[src/rtl/sram_photo_streamer.sv]
// Streams a stored photo out of the 16-bit SRAM (2 words per pixel) in raster order
// as 30-bit RGB beats with a valid/ready handshake and SOF/EOL/EOF markers.
//
// state | meaning
// IDLE  | bus released, waiting for iStart
// RD_HI | address on word0 of a pixel, capture R/G at the end of the cycle
// RD_LO | address on word1, capture B into the output slot once it is free
// DRAIN | last pixel presented, waiting for it to be accepted
module sram_photo_streamer #(
    parameter int ADDR_W = 20,
    parameter int IDX_W  = 4
) (
    input  logic              iCLK,
    input  logic              iRST_N,
    input  logic              iStart,
    input  logic              iAbort,
    input  logic [IDX_W-1:0]  iPhoto_Index,
    input  logic [9:0]        iCol_MAX,
    input  logic [9:0]        iRow_MAX,
    input  logic [15:0]       iSRAM_In,
    output logic [ADDR_W-1:0] oSRAM_Addr,
    output logic              oSRAM_CE_N,
    output logic              oSRAM_UB_N,
    output logic              oSRAM_LB_N,
    output logic              oSRAM_WE_N,
    output logic              oSRAM_OE_N,
    output logic [29:0]       oRGB,
    output logic              oValid,
    input  logic              iReady,
    output logic              oSOF,
    output logic              oEOL,
    output logic              oEOF,
    output logic              oBusy,
    output logic              oDone
);
    localparam int BASE_W = IDX_W + 21;

    typedef enum logic [1:0] {IDLE, RD_HI, RD_LO, DRAIN} state_t;

    state_t state, state_nxt;

    logic [9:0]        col, row, col_max, row_max;
    logic [7:0]        red, green;
    logic [BASE_W-1:0] base_full;
    logic              slot_free, accept, last_col, last_row, zero_dims;
    logic              start_go, zero_done, load_pix, finish;

    assign base_full = BASE_W'(iPhoto_Index) * BASE_W'(iCol_MAX) * BASE_W'(iRow_MAX) * BASE_W'(2);
    assign accept    = oValid & iReady;
    assign slot_free = ~oValid | iReady;
    assign last_col  = (col == col_max - 10'd1);
    assign last_row  = (row == row_max - 10'd1);
    assign zero_dims = (iCol_MAX == 10'd0) | (iRow_MAX == 10'd0);

    assign oSRAM_CE_N = 1'b0;
    assign oSRAM_UB_N = 1'b0;
    assign oSRAM_LB_N = 1'b0;
    assign oSRAM_WE_N = 1'b1;

    always_ff @(posedge iCLK or negedge iRST_N) begin
        if (!iRST_N) state <= IDLE;
        else         state <= state_nxt;
    end

    always_comb begin
        state_nxt = state;
        if (iAbort) begin
            state_nxt = IDLE;
        end else begin
            case (state)
                IDLE:    if (iStart && !zero_dims) state_nxt = RD_HI;
                RD_HI:   state_nxt = RD_LO;
                RD_LO:   if (slot_free) state_nxt = (last_col && last_row) ? DRAIN : RD_HI;
                DRAIN:   if (accept) state_nxt = IDLE;
                default: state_nxt = IDLE;
            endcase
        end
    end

    always_comb begin
        oBusy      = (state != IDLE);
        oSRAM_OE_N = ~oBusy;
        start_go   = (state == IDLE) & iStart & ~iAbort & ~zero_dims;
        zero_done  = (state == IDLE) & iStart & ~iAbort & zero_dims;
        load_pix   = (state == RD_LO) & slot_free & ~iAbort;
        finish     = (state == DRAIN) & accept & ~iAbort;
    end

    // Abort drops the presented beat without acceptance and suppresses oDone.
    always_ff @(posedge iCLK or negedge iRST_N) begin
        if (!iRST_N) begin
            oSRAM_Addr <= '0;
            oRGB       <= '0;
            oValid     <= 1'b0;
            oSOF       <= 1'b0;
            oEOL       <= 1'b0;
            oEOF       <= 1'b0;
            oDone      <= 1'b0;
            col        <= '0;
            row        <= '0;
            col_max    <= '0;
            row_max    <= '0;
            red        <= '0;
            green      <= '0;
        end else if (iAbort) begin
            oValid <= 1'b0;
            oSOF   <= 1'b0;
            oEOL   <= 1'b0;
            oEOF   <= 1'b0;
            oDone  <= 1'b0;
        end else begin
            oDone <= finish | zero_done;
            if (start_go) begin
                oSRAM_Addr <= ADDR_W'(base_full);
                col_max    <= iCol_MAX;
                row_max    <= iRow_MAX;
                col        <= '0;
                row        <= '0;
            end
            if (state == RD_HI) begin
                red        <= iSRAM_In[15:8];
                green      <= iSRAM_In[7:0];
                oSRAM_Addr <= oSRAM_Addr + ADDR_W'(1);
            end
            if (load_pix) begin
                oRGB       <= {red, 2'b00, green, 2'b00, iSRAM_In[15:8], 2'b00};
                oValid     <= 1'b1;
                oSOF       <= (col == 10'd0) & (row == 10'd0);
                oEOL       <= last_col;
                oEOF       <= last_col & last_row;
                oSRAM_Addr <= oSRAM_Addr + ADDR_W'(1);
                if (last_col) begin
                    col <= '0;
                    row <= row + 10'd1;
                end else begin
                    col <= col + 10'd1;
                end
            end else if (accept) begin
                oValid <= 1'b0;
            end
        end
    end
endmodule

[config.mk]
export PLATFORM = ihp-sg13g2
export DESIGN_NAME = sram_photo_streamer
export DESIGN_NICKNAME = d
export VERILOG_FILES = /design/src/rtl/sram_photo_streamer.sv
export SDC_FILE = /design/constraint.sdc
export NUM_CORES = 1
export LEC_CHECK = 0
export ABC_CLOCK_PERIOD_IN_PS = 8800
export BUFFER_PORTS_ARGS = -buffer_cell sg13g2_buf_2
export CAP_MARGIN = 5
export CORE_ASPECT_RATIO = 2
export CORE_MARGIN = 20
export CORE_UTILIZATION = 69
export DETAILED_ROUTE_END_ITERATION = 16
export GPL_TIMING_DRIVEN = 0
export PLACE_DENSITY = 0.89
export SYNTH_ARGS = -nofsm -noshare
export SYNTH_HDL_FRONTEND = slang
export SYNTH_SLANG_ARGS = --single-unit
[constraint.sdc]
create_clock -name iCLK -period 8.8 [get_ports iCLK]
set_input_delay 0.44 -clock iCLK [delete_from_list [all_inputs] [get_ports iCLK]]
set_output_delay 0.44 -clock iCLK [all_outputs]
set_load 0.05 [all_outputs]
[ihp-sg13g2_excerpts/config.mk]
# Some lines of ihp-sg13g2/config.mk
# The design's config.mk overrides what is set with ?=.
export DONT_USE_CELLS += \
sg13g2_lgcp_1 \
sg13g2_sighold \
sg13g2_slgcp_1 \
sg13g2_dfrbp_2
export IO_PLACER_V ?= Metal2
export IO_PLACER_H ?= Metal3
export MIN_ROUTING_LAYER    ?= Metal2
export MAX_ROUTING_LAYER    ?= Metal5
[ihp-sg13g2_excerpts/tech.lef]
# Some lines of ihp-sg13g2/lef/sg13g2_tech.lef
LAYER Metal1
  TYPE ROUTING ;
  DIRECTION HORIZONTAL ;
  PITCH 0.42 ;
  WIDTH 0.16 ;
END Metal1
LAYER Metal2
  TYPE ROUTING ;
  DIRECTION VERTICAL ;
  PITCH 0.48 ;
  WIDTH 0.20 ;
END Metal2
LAYER Metal3
  TYPE ROUTING ;
  DIRECTION HORIZONTAL ;
  PITCH 0.42 ;
  WIDTH 0.20 ;
END Metal3
LAYER Metal4
  TYPE ROUTING ;
  DIRECTION VERTICAL ;
  PITCH 0.48 ;
  WIDTH 0.20 ;
END Metal4
LAYER Metal5
  TYPE ROUTING ;
  DIRECTION HORIZONTAL ;
  PITCH 0.42 ;
  WIDTH 0.20 ;
END Metal5
# Some lines of ihp-sg13g2/lef/sg13g2_stdcell.lef
SITE CoreSite
  CLASS CORE ;
  SIZE 0.48 BY 3.78 ;
END CoreSite
[ihp-sg13g2_excerpts/setRC.tcl]
# Some lines of ihp-sg13g2/setRC.tcl
# Resistance in kohm and capacitance in pF, per um of wire. Final timing uses extracted values instead.
set_layer_rc -layer Metal2 -resistance 2.53519E-03 -capacitance 1.69121E-04
set_layer_rc -layer Metal3 -resistance 1.54329E-03 -capacitance 1.82832E-04
set_layer_rc -layer Metal4 -resistance 6.31424E-04 -capacitance 1.66454E-04
set_layer_rc -layer Metal5 -resistance 6.84051E-04 -capacitance 8.57431E-05
set_wire_rc -signal -resistance 2.07259E-03 -capacitance 1.73072E-04
set_wire_rc -clock -resistance 2.48603E-03 -capacitance 1.44812E-04
[ihp-sg13g2_excerpts/cells.lib]
/* Excerpt of the cell library that the flow read, with its values unchanged. It holds, for a
   selection of cell families, the type with the most instances after synthesis of run 1. It also
   covers part of the worst setup path after synthesis of run 1. Delay tables are given for some
   arcs of that path, cut to the rows and columns near its slews and loads. Where several tables fit
   an arc's edges, the slowest sets its delay; tables that set no delay on this path are left out.
   Everything else is left out. */
/* ihp-sg13g2/lib/sg13g2_stdcell_typ_1p20V_25C.lib */
library (sg13g2_stdcell_typ_1p20V_25C) {
  delay_model : table_lookup;
  capacitive_load_unit (1,pf);
  leakage_power_unit : "1pW";
  time_unit : "1ns";
  voltage_unit : "1V";
  input_threshold_pct_fall : 50;
  input_threshold_pct_rise : 50;
  nom_temperature : 25;
  nom_voltage : 1.2;
  output_threshold_pct_fall : 50;
  output_threshold_pct_rise : 50;
  slew_lower_threshold_pct_fall : 20;
  slew_lower_threshold_pct_rise : 20;
  slew_upper_threshold_pct_fall : 80;
  slew_upper_threshold_pct_rise : 80;
  operating_conditions (sg13g2_stdcell_typ_1p20V_25C) {
    process : 1;
    temperature : 25;
    voltage : 1.2;
  }
  lu_table_template (TIMING_DELAY_7x7ds1) {
    variable_1 : input_net_transition;
    variable_2 : total_output_net_capacitance;
  }
  cell (sg13g2_a21o_1) {
    area : 12.7008;
    pin (X) {
      direction : "output";
      function : "((A1*A2)+B1)";
      max_capacitance : 0.3;
      timing () {
        related_pin : "B1";
        timing_sense : positive_unate;
        timing_type : combinational;
        when : "(A1 * !A2)";
        cell_rise (TIMING_DELAY_7x7ds1) {
          index_1 ("0.0186, 0.0966, 0.174");
          index_2 ("0.001, 0.0234");
          values ( \
            "0.0528939, 0.119182", \
            "0.0869486, 0.154797", \
            "0.1082, 0.178382" \
          );
        }
      }
    }
    pin (A1) {
      direction : "input";
      capacitance : 0.00271758;
    }
    pin (A2) {
      direction : "input";
      capacitance : 0.00280734;
    }
    pin (B1) {
      direction : "input";
      capacitance : 0.00263163;
    }
  }
  cell (sg13g2_buf_1) {
    area : 7.2576;
    cell_leakage_power : 110.317;
    pin (X) {
      direction : "output";
      function : "A";
      max_capacitance : 0.3;
    }
    pin (A) {
      direction : "input";
      capacitance : 0.00226339;
    }
  }
  cell (sg13g2_nand2_1) {
    area : 7.2576;
    cell_leakage_power : 81.2456;
    pin (Y) {
      direction : "output";
      function : "!(A*B)";
      max_capacitance : 0.3;
    }
    pin (A) {
      direction : "input";
      capacitance : 0.00288593;
    }
    pin (B) {
      direction : "input";
      capacitance : 0.00297812;
    }
  }
  cell (sg13g2_nand4_1) {
    area : 10.8864;
    pin (Y) {
      direction : "output";
      function : "!(A*B*C*D)";
      max_capacitance : 0.3;
      timing () {
        related_pin : "B";
        timing_sense : negative_unate;
        timing_type : combinational;
        cell_fall (TIMING_DELAY_7x7ds1) {
          index_1 ("0.0186, 0.0966, 0.174");
          index_2 ("0.001, 0.0234, 0.039");
          values ( \
            "0.0712232, 0.249198, 0.371532", \
            "0.0971045, 0.281225, 0.404159", \
            "0.115536, 0.311595, 0.435433" \
          );
        }
      }
    }
    pin (A) {
      direction : "input";
      capacitance : 0.00287103;
    }
    pin (B) {
      direction : "input";
      capacitance : 0.00301034;
    }
    pin (C) {
      direction : "input";
      capacitance : 0.00302907;
    }
    pin (D) {
      direction : "input";
      capacitance : 0.00299934;
    }
  }
  cell (sg13g2_nor3_2) {
    area : 16.3296;
    pin (Y) {
      direction : "output";
      function : "!(A+B+C)";
      max_capacitance : 0.6;
      timing () {
        related_pin : "B";
        timing_sense : negative_unate;
        timing_type : combinational;
        cell_rise (TIMING_DELAY_7x7ds1) {
          index_1 ("0.0186, 0.0966");
          index_2 ("0.001, 0.0468, 0.078");
          values ( \
            "0.0646975, 0.269395, 0.406645", \
            "0.0892436, 0.298488, 0.43628" \
          );
        }
      }
    }
    pin (A) {
      direction : "input";
      capacitance : 0.00575969;
    }
    pin (B) {
      direction : "input";
      capacitance : 0.0057518;
    }
    pin (C) {
      direction : "input";
      capacitance : 0.00557185;
    }
  }
  cell (sg13g2_o21ai_1) {
    area : 9.072;
    cell_leakage_power : 126.64;
    pin (Y) {
      direction : "output";
      function : "!((A1+A2)*B1)";
      max_capacitance : 0.3;
      timing () {
        related_pin : "A2";
        timing_sense : negative_unate;
        timing_type : combinational;
        cell_fall (TIMING_DELAY_7x7ds1) {
          index_1 ("0.0186, 0.0966");
          index_2 ("0.001, 0.0234");
          values ( \
            "0.0393224, 0.133673", \
            "0.0625656, 0.168741" \
          );
        }
      }
    }
    pin (A1) {
      direction : "input";
      capacitance : 0.00337155;
    }
    pin (A2) {
      direction : "input";
      capacitance : 0.0033406;
    }
    pin (B1) {
      direction : "input";
      capacitance : 0.00320963;
    }
  }
  cell (sg13g2_xnor2_1) {
    area : 14.5152;
    cell_leakage_power : 194.767;
    pin (Y) {
      direction : "output";
      function : "!(A^B)";
      max_capacitance : 0.3;
      timing () {
        related_pin : "B";
        timing_sense : positive_unate;
        timing_type : combinational;
        when : "A";
        cell_rise (TIMING_DELAY_7x7ds1) {
          index_1 ("0.0966, 0.174, 0.3294");
          index_2 ("0.001, 0.0234");
          values ( \
            "0.100331, 0.168662", \
            "0.121679, 0.190904", \
            "0.151833, 0.223555" \
          );
        }
      }
      timing () {
        related_pin : "B";
        timing_sense : non_unate;
        timing_type : combinational;
        cell_rise (TIMING_DELAY_7x7ds1) {
          index_1 ("0.0966, 0.174, 0.3294");
          index_2 ("0.001, 0.0234");
          values ( \
            "0.0754391, 0.216223", \
            "0.0931871, 0.250497", \
            "0.117208, 0.310498" \
          );
        }
      }
    }
    pin (A) {
      direction : "input";
      capacitance : 0.00562179;
    }
    pin (B) {
      direction : "input";
      capacitance : 0.00508831;
    }
  }
}
# The excerpt's cells in the synthesized netlist of run 1
# synth_cells_by_type
lib_cell,n,total_area_um2
nand2_1,295,2141.0
o21ai_1,226,2050.3
buf_1,180,1306.4
xnor2_1,170,2467.6
a21o_1,55,698.5
nand4_1,31,337.5
nor3_2,3,49.0
other types (30),1240,17490.7
total,2200,26540.9

# Worst setup path after synthesis of run 1, arc by arc
# No wires, ideal clock.
# synth_launch
kind,in2reg
input_arrival_ns,0.4400
# synth_path_arcs
lib_cell,pins,edges,input_slew_ns,output_load_pF,arc_delay_ns,t_out_ns
buf_8,A to X,rise to rise,0.0000,0.0262,0.0567,0.4967
buf_16,A to X,rise to rise,0.0257,0.0296,0.0651,0.5618
nand4_1,B to Y,rise to fall,0.0217,0.0060,0.1119,0.6737
a21oi_2,A2 to Y,fall to rise,0.1037,0.0149,0.1230,0.7967
xor2_1,A to X,rise to rise,0.0928,0.0102,0.1617,0.9584
xnor2_1,B to Y,rise to rise,0.1152,0.0087,0.1295,1.0879
buf_8,A to X,rise to rise,0.1137,0.0217,0.1074,1.1953
a221oi_1,B2 to Y,rise to fall,0.0288,0.0036,0.0647,1.2600
buf_4,A to X,fall to fall,0.0720,0.0147,0.0977,1.3577
a221oi_1,A2 to Y,fall to rise,0.0281,0.0039,0.1478,1.5055
buf_4,A to X,rise to rise,0.1180,0.0255,0.1412,1.6468
buf_16,A to X,rise to rise,0.0462,0.0344,0.0759,1.7227
[... 11 more ...],--,--,--,--,--,--
a21o_1,B1 to X,rise to rise,0.1486,0.0039,0.1101,3.2478
buf_4,A to X,rise to rise,0.0341,0.0142,0.0900,3.3378
a221oi_1,B1 to Y,rise to fall,0.0323,0.0051,0.0688,3.4066
or3_1,A to X,fall to fall,0.0789,0.0063,0.1716,3.5782
o21ai_1,A2 to Y,fall to rise,0.0443,0.0087,0.1232,3.7014
buf_8,A to X,rise to rise,0.1238,0.0208,0.1103,3.8117
a21oi_2,A1 to Y,rise to fall,0.0288,0.0108,0.0609,3.8726
nor3_2,B to Y,fall to rise,0.0552,0.0218,0.1700,4.0426
nor4_2,B to Y,rise to fall,0.1736,0.0058,0.0884,4.1310
nor4_2,A to Y,fall to rise,0.0557,0.0051,0.1480,4.2790
xnor2_1,B to Y,rise to rise,0.1082,0.0035,0.1113,4.3903
o21ai_1,A2 to Y,rise to fall,0.0770,0.0014,0.0587,4.4490
# synth_path_end
arrival_time_ns,4.4490
t_required_ns,8.6779
path_slack_ns,4.2289

==> results of run 1 <==
area by class of cell:
class / count / area share
tie: 10 / 0.00252
inverter: 57 / 0.0108
sequential: 107 / 0.182
clock buffer: 25 / 0.0265
timing repair buffer: 180 / 0.0501
multi-input combinational: 1760 / 0.633
clock inverter: 5 / 0.000944
buffer: 274 / 0.0940
synthesized netlist by cell type (8+ instances only):
cell | count | area share
nand3b_1 | 15 | 0.0072
buf_4 | 32 | 0.018
xnor2_1 | 170 | 0.093
nor3_1 | 66 | 0.023
nand2b_1 | 57 | 0.019
a21oi_1 | 145 | 0.050
nor4_1 | 28 | 0.011
buf_8 | 21 | 0.019
nand2_1 | 295 | 0.081
xor2_1 | 72 | 0.039
o21ai_1 | 226 | 0.077
buf_1 | 180 | 0.049
a22oi_1 | 51 | 0.021
mux2_1 | 79 | 0.054
a21oi_2 | 8 | 0.0044
or4_1 | 8 | 0.0044
a21o_1 | 55 | 0.026
a221oi_1 | 44 | 0.024
nand3_1 | 70 | 0.024
and3_1 | 24 | 0.011
nor2_1 | 151 | 0.041
buf_2 | 39 | 0.013
and2_1 | 64 | 0.022
inv_1 | 57 | 0.012
and4_1 | 10 | 0.0055
dfrbpq_1 | 107 | 0.20
or2_1 | 37 | 0.013
nor2b_1 | 28 | 0.0096
nand4_1 | 31 | 0.013
or3_1 | 12 | 0.0057
through the flow:
step,setup slack [ps],cells,hold slack [ps],util
after CTS,3180,2418,275,0.766
after global routing,2660,2418,278,0.766
after global placement,3620,2284,272,0.725
final,3030,2418,285,0.766
after floorplan,4230,2208,263,-
after detailed placement,2870,2388,278,0.745
kinds of logic (layout without fill, tap and decap cells):
group	count (synthesis)	count (layout)
flip-flops	107	107
AND/OR/NAND/NOR	910	910
other	2	10
buffers and inverters	331	541
multiplexers	79	79
XOR/XNOR	242	242
AO/OA/AOI/OAI	529	529
flip-flops by register name, summed over array words and instances, names as in the netlist, 2 cells and up:
register,count
col,10
state,2
red,8
row_max,10
oSRAM_Addr,20
green,8
row,10
col_max,10
oRGB,24
power breakdown:
group	switching (uW)	internal [uW]
clock network	147	275
logic	1770	1280
registers	61.5	843
total	1980	2400
worst max-delay path: cells and delay by family:
kind	cells	cell delay, ps
AND/OR/NAND/NOR	11	2110
buffers and inverters	13	1730
AO/OA/AOI/OAI	13	1530
XOR/XNOR	1	120
final timing paths:
kind	endpoint	depth (start not counted)	startpoint	slack (ps)
setup reg to reg	oSRAM_Addr[19]	22	oSRAM_Addr[0]	5470
min in group asynchronous	red[3]	3	iRST_N	640
max in group asynchronous	col_max[5]	5	iRST_N	7520
setup / recovery	oSRAM_Addr[18]	38	iPhoto_Index[1]	3030
hold / removal	row_max[3]	2	row_max[3]	280
hold reg to reg	row_max[3]	2	row_max[3]	280
per-layer routing:
metal,share of wire,GRT usage,vias up
Metal1,-,-,7981
Metal2,0.48,0.440,7582
Metal3,0.32,0.165,1406
Metal4,0.20,0.0592,23
Metal5,0.0013,0,-
==> flow_metrics.tcl, run 1 <==
set metrics [dict create \
    status "completed" \
    die_area_sq_um 56700 \
    regArea_sq_um 5240 \
    criticalPathCategory "in -> reg" \
    port_buffers 76 \
    synth_warnings 1 \
    setup_viol 0 \
    finalInstanceArea_sq_um 28800 \
    filler_cell_count 1788 \
    clock-sinks 107 \
    rsz0062_at_grt "false" \
    area_delta_synth_final_pct 8.64 \
    cp_common_cell "buf_1" \
    vdd_drop_max_mv 10.3 \
    worst_setup_path_start_kind "primary input" \
    drv_fanout 0 \
    grt_max_degree 9 \
    critPathArrivalTime_ps 5940 \
    rows 72 \
    drcViolationCount 0 \
    die_w_um 179 \
    drtIter0Drc 1641 \
    tns_ps 0 \
    netlist_area_sq_um 26500 \
    synth_compound_area_frac 0.202 \
    max_freq_ghz 0.173 \
    final_antenna_net_count 0 \
    grt_overflow 0 \
    io_pins 106 \
    hp-class "reg -> reg" \
    final_nets 2460 \
    layout_min_cycle_time_ps 5770 \
    synth-xor-area-share 0.132 \
    synth.avg_cell_area_sq_um 12.1 \
    dr_wl_metal4_um 13800 \
    period_share 0.655 \
    post_drt_wl_per_cell_um 28.3 \
    leakage_uw 0.720 \
    metal3_length_um 21900 \
    vias 17000 \
    grt.total_usage 0.158 \
    first_pass_iters 5 \
    ys_types 37 \
    start_util 0.705 \
    clkTransAtPathRegs_ps 30 \
    cpMaxStageDelayCell "nor4_1" \
    drv_cap 0 \
    h-tree-depth 4 \
    grt_pass1_vias 14600 \
    postSynthCellCount 2200 \
    clk_path_buf_depth 3 \
    yosysSeqAreaShare 0.197 \
    required_ps 8970 \
    synth_seq_cells 107 \
    wl_metal2_um 32800 \
    grt_pass1_wl_um 103000 \
    p_per_area_nw_per_um2 152 \
    antenna_found_initial 0 \
    total_power_uw 4370 \
    die_h_um 317 \
    multi_input_area_sq_um 18300 \
    max_slew_margin 0.810 \
    cts_resized 0 \
    cts_tree "built" \
    layout.cells.most_common "nand2_1" \
    place_area_sq_um 28000 \
    finClkSkew_ps 9.95 \
    yosys.area_share.simple 0.299 \
    synth_comb_area_leader "simple AND/OR/NAND/NOR gates" \
    fp.coreArea_sq_um 37600 \
    clk_latency_ps 290 \
    ys_dominant_reg_cell "dfrbpq_1" \
    hold_viol 0 \
    cts_buffers 25 \
    num_antenna_cells 0 \
    muxShareOfSynthArea 0.0540 \
    maxSlewViolCount 0 \
    postCtsSetupBuffers 0 \
    crit_fanout 8 \
    cts_hold_buf 0 \
    hpwlAfterDp_um 56000 \
    cpPeakStageDelay_ps 430 \
    layout_common_cells "nand2_1, buf_1, o21ai_1" \
    taps 0 \
    wirelength_um 68500 \
    place.gp.congestion 0.533 \
    cp-end-kind "flip-flop" \
    vias_per_cell 7.03 \
    clockRootBuffer "buf_8" \
    worstMarginPinSlew_ps 476 \
    drive_above_1_share 0.0897 \
]
No activity file was read; power rests on OpenSTA's default activity.
==> run 2: changes to the inputs <==
ABC_AREA = 1   (was unset)
ABC_CLOCK_PERIOD_IN_PS = 5900   (was 8800)
CORE_UTILIZATION = 63   (was 69)
PLACE_DENSITY = 0.83   (was 0.89)
clock period = 5.9 ns   (was 8.8 ns; I/O delays follow)
==> run 2 against run 1 <==
- wire length shrank 32%
- worst hold slack lost 90 ps
- cell count shrank 13%
- critical path depth grew 8
- combinational power grew 39%
- cell area shrank 18%
- register-to-register slack lost 2300 ps
- die area shrank 8.6%
- critical path type unchanged
- largest cell class unchanged
- highest routed layer unchanged
==> flow_metrics.tcl, run 2 <==
set metrics [dict create \
    crit_fanout 8 \
    largest_register_ffs 24 \
    yosysMostFrequentCell "nand2_1" \
    clock-sinks 107 \
    metal3_length_um 15900 \
    critPathArrivalTime_ps 4520 \
    grt.total_usage 0.121 \
    finalInstanceArea_sq_um 23700 \
    max_freq_ghz 0.230 \
    top_register "oRGB" \
    grt_overflow 0 \
    hp-class "in -> reg" \
    max_slew_margin 0.874 \
    finClkSkew_ps 4.22 \
    grt_max_degree 9 \
    layout_common_cells "nand2_1, inv_1, nor2_1" \
    start_util 0.645 \
    antenna_found_initial 0 \
    maxSlewViolCount 0 \
    r2r_end "oSRAM_Addr[19]" \
    cts_buffers 25 \
    status "completed" \
    criticalPathCategory "in -> reg" \
    hold_viol 0 \
    place_area_sq_um 22900 \
    vias 12600 \
    cp_common_cell "nand2_2" \
    ys_dominant_reg_cell "dfrbpq_1" \
    ys_types 35 \
    die_h_um 303 \
    num_antenna_cells 0 \
    vdd_drop_max_mv 7.35 \
    period_share 0.737 \
    layout.cells.most_common "nand2_1" \
    layout_min_cycle_time_ps 4350 \
    yosysSeqAreaShare 0.241 \
    post_drt_wl_per_cell_um 22.2 \
    critPathCapture "oSRAM_Addr[19]" \
    io_pins 106 \
    place.gp.congestion 0.481 \
    final_antenna_net_count 0 \
    synth_common_cells "nand2_1, inv_1, nor2_1" \
    grt_pass1_vias 11400 \
    rsz0062_at_grt "false" \
    drcViolationCount 0 \
    cp-end-kind "flip-flop" \
    yosysTopAreaCell "dfrbpq_1" \
    reg_top3 "oRGB: 24 flops, oSRAM_Addr: 20 flops" \
    final_nets 2152 \
    worstMarginPinSlew_ps 315 \
    rows 68 \
    die_area_sq_um 51800 \
    critPathLaunch "iPhoto_Index[3]" \
    postCtsSetupBuffers 0 \
    clk_latency_ps 290 \
    drv_cap 0 \
    tns_ps 0 \
    hpwlAfterDp_um 39400 \
    synth.avg_cell_area_sq_um 11.2 \
    synth_warnings 1 \
    synth_seq_cells 107 \
    port_buffers 74 \
    cpPeakStageDelay_ps 200 \
    vias_per_cell 5.95 \
    wirelength_um 46800 \
    fp.coreArea_sq_um 33700 \
    synth_area_leaders "dfrbpq_1, nand2_1, xnor2_1, nand3_1, nor2_1" \
    filler_cell_count 1729 \
    cts_tree "built" \
    postSynthCellCount 1942 \
    area_delta_synth_final_pct 8.87 \
    dp_slack_ps 1290 \
    reg2reg_slack_ps 3140 \
    cpMaxStageDelayCell "xnor2_1" \
    drv_fanout 0 \
    top_layer_used "Metal5" \
    h-tree-depth 4 \
    worst_setup_path_start_kind "primary input" \
    total_power_uw 6260 \
    required_ps 6080 \
    timing.rr.start "oSRAM_Addr[0]" \
    ff2ff_path_depth 23 \
    grt_pass1_wl_um 73500 \
    netlist.area_leader.share 0.241 \
    die_w_um 171 \
    whs_ps 194 \
    clkTransAtPathRegs_ps 30 \
    p_per_area_nw_per_um2 265 \
    drive_above_1_share 0.133 \
    wl_metal2_um 25500 \
    taps 0 \
    setup_viol 0 \
    leakage_uw 0.756 \
    first_pass_iters 4 \
    cts_hold_buf 0 \
    netlist_area_sq_um 21700 \
    dr_wl_metal4_um 5320 \
    cts_resized 0 \
    worst_slack_ps 1550 \
    drtIter0Drc 798 \
    clk_path_buf_depth 3 \
    clockRootBuffer "buf_8" \
]
## run 2: layout make-up
type / instances / area, sq um / area share
sequential: 107 / 5240 / 0.222
timing repair buffer: 130 / 1080 / 0.0456
tie: 10 / 72.6 / 0.00307
inverter: 276 / 1520 / 0.0642
clock inverter: 5 / 27.2 / 0.00115
multi-input combinational: 1460 / 13900 / 0.589
clock buffer: 25 / 764 / 0.0323
buffer: 97 / 1030 / 0.0435
## run 2: routing by layer
layer / vias up / track usage
Metal3: 555 / 0.144
Metal1: 6446 / -
Metal4: 13 / 0.0202
Metal5: - / 0
Metal2: 5537 / 0.342
## run 2: cell families after synthesis
| family | count (synthesis) | share of synthesized area |
|---|---|---|
| other cells | 2 | 0.000668 |
| xor+xnor | 203 | 0.136 |
| compound gates | 221 | 0.0976 |
| simple gates | 1019 | 0.393 |
| mux | 17 | 0.0142 |
| buf+inv | 373 | 0.117 |
| flops | 107 | 0.241 |
## run 2: worst min path at each step
| stage | startpoint | end | slack, ps | cells past startpoint |
|---|---|---|---|---|
| floorplan | red[0] | red[0] | 270 | 2 |
| global placement | green[1] | oRGB[13] | 270 | 2 |
| detailed placement | green[3] | oRGB[15] | 280 | 2 |
| CTS | iSRAM_In[6] | green[6] | 180 | 3 |
| global route | iSRAM_In[3] | green[3] | 180 | 3 |
| finish | iSRAM_In[14] | oRGB[8] | 190 | 3 |
## run 2: critical path: cells and delay by family
family,cells,cell delay [ps]
buffers and inverters,6,630
xor gates and xnor gates,6,930
and+or+nand+nor,33,2500
AOI/OAI and AO/OA,1,180
## run 2: power by group
group / switching, uW / internal [uW] / total, uW
registers: 90.1 / 1310 / 1400
logic: 2630 / 1600 / 4230
clock network: 213 / 410 / 624
total: 2940 / 3320 / 6260
## run 2: metrics by stage
step / util / std cells
finish: 0.702 / 2110
global placement: 0.667 / 2024
detailed placement: 0.679 / 2080
floorplan: - / 1950
CTS: 0.702 / 2110
global route: 0.702 / 2110
==> run 3: changes to the inputs <==
ABC_CLOCK_PERIOD_IN_PS = 3900   (was 5900)
CORE_UTILIZATION = 57   (was 63)
PLACE_DENSITY = 0.8   (was 0.83)
clock period = 3.9 ns   (was 5.9 ns; I/O delays follow)
==> run 3 against run 2 <==
- non-clock buffer count is 64 higher
- clock skew is 1.4 ps higher
- the run now ends with setup timing unresolved
- cell area is 3.1% higher
- largest power group unchanged
- largest cell class unchanged
==> flow_metrics.tcl, run 3 (synthesis results as in run 2) <==
set metrics [dict create \
    rsz0062_at_grt "true" \
    max_freq_ghz 0.250 \
    rows 72 \
    crit_fanout 7 \
    p_per_area_nw_per_um2 408 \
    layout_common_cells "nand2_1, inv_1, nor2_1" \
    fp.coreArea_sq_um 37500 \
    port_buffers 74 \
    reg_top3 "oRGB: 24 flops, oSRAM_Addr: 20 flops" \
    final_nets 2216 \
    die_area_sq_um 56300 \
    violations "setup timing" \
    hold_viol 0 \
    first_pass_iters 5 \
    io_pins 106 \
    cpMaxStageDelayCell "xor2_1" \
    setup_viol 3 \
    hp-class "in -> reg" \
    critPathArrivalTime_ps 4170 \
    num_antenna_cells 0 \
    layout.cells.most_common "nand2_1" \
    cp-end-kind "flip-flop" \
    status "finished, violations left" \
    worst_setup_path_start_kind "primary input" \
    die_w_um 178 \
    grt_pass1_wl_um 75000 \
    dp_slack_ps -642 \
    finalInstanceArea_sq_um 24400 \
    drive_above_1_share 0.152 \
    worst_slack_ps -92.3 \
    final_antenna_net_count 0 \
    layout_min_cycle_time_ps 3990 \
    whs_ps 89.2 \
    clkTransAtPathRegs_ps 30 \
    die_h_um 316 \
    criticalPathCategory "in -> reg" \
    filler_cell_count 2059 \
    place.gp.congestion 0.489 \
    min-delay-start "iSRAM_In[2]" \
    grt_max_degree 9 \
    r2r_end "oSRAM_Addr[19]" \
    clockRootBuffer "buf_8" \
    grt_overflow 0 \
    reg2reg_slack_ps 1140 \
    max_slew_margin 0.876 \
    cts_tree "built" \
    start_util 0.580 \
    multi_input_area_sq_um 14100 \
    drv_cap 0 \
    area_delta_synth_final_pct 12.2 \
    taps 0 \
    drv_fanout 0 \
    cts_buffers 25 \
    regArea_sq_um 5240 \
    holdPathStages 3 \
    drcViolationCount 0 \
    largest_register_ffs 24 \
    wirelength_um 48800 \
    vias 12900 \
    cpPeakStageDelay_ps 190 \
    grt_pass1_vias 11500 \
    post_drt_wl_per_cell_um 22.4 \
    vdd_drop_max_mv 28.4 \
    required_ps 4080 \
    place_area_sq_um 22900 \
    leakage_uw 0.940 \
    clk_path_buf_depth 3 \
    timing.rr.start "oSRAM_Addr[0]" \
    h-tree-depth 4 \
    drtIter0Drc 915 \
    top_register "oRGB" \
    antenna_found_initial 0 \
    clock-sinks 107 \
    cp_common_cell "nand2_2" \
    period_share 1.02 \
    cts_hold_buf 0 \
    hpwlAfterDp_um 40000 \
    worstMarginPinSlew_ps 312 \
    min_to "green[2]" \
    post-route-util 0.651 \
    grt.total_usage 0.115 \
    vias_per_cell 5.93 \
    finClkSkew_ps 5.58 \
    clk_latency_ps 290 \
    ff2ff_path_depth 23 \
    maxSlewViolCount 0 \
]
==> run 3: changes by cell type in the layout (fill, tap and decap cells not counted), moves of 3 or more <==
cell	change
a21oi_1	-5
a21oi_2	+5
buf_1	+51
buf_2	+5
buf_4	+3
buf_8	+4
nand2_1	-19
nand2_2	+19
nor2_1	-6
nor2_2	+6
==> run 3: repair_timing <==
item,CTS,global route
resized for setup,27,32
pin swaps,30,71
setup endpoints to repair,7,8
setup buffers,29,47
endpoints found under the hold margin,0,0
==> run 3: worst max path at each step <==
stage,cells past startpoint,start,endpoint
2_1_floorplan,34,iPhoto_Index[3],oSRAM_Addr[19]
3_3_place_gp,43,iPhoto_Index[2],oSRAM_Addr[18]
3_5_place_dp,46,iPhoto_Index[2],oSRAM_Addr[18]
4_1_cts,46,iPhoto_Index[2],oSRAM_Addr[19]
5_1_grt,40,iPhoto_Index[3],oSRAM_Addr[18]
6_report,38,iPhoto_Index[2],oSRAM_Addr[19]
==> run 3: per-stage QoR <==
stage,total power [uW],std cells,TNS [ps]
global route,10800,2174,-1790
global placement,8280,2024,-282
CTS,9670,2137,0
finish,9960,2174,-179
detailed placement,8510,2079,-3790
floorplan,7260,1950,0
==> run 3: metal layers <==
metal / track usage / wire [um]
Metal5: 0 / 11
Metal4: 0.0209 / 6090
Metal3: 0.126 / 15600
Metal2: 0.342 / 27100
==> run 3: final cells by class <==
class                           count  share of cell area
Buffer                             96              0.0422
Clock buffer                       25              0.0313
Clock inverter                      5             0.00112
Inverter                          276              0.0624
Multi-Input combinational cell   1460               0.576
Sequential cell                   107               0.215
Tie cell                           10             0.00298
Timing Repair Buffer              195              0.0687
==> run 3: worst max-delay path, delay by kind of cell <==
| kind | cells | cell delay (ps) |
|---|---|---|
| AOI/OAI and AO/OA | 2 | 160 |
| buffers and inverters | 6 | 460 |
| xor gates and xnor gates | 11 | 1870 |
| and+or+nand+nor | 19 | 1480 |
==> run 3: report_power, final <==
part	internal, uW	switching [uW]	total (uW)
Clock	620	320	941
Combinational	2690	4210	6900
Sequential	1980	134	2120
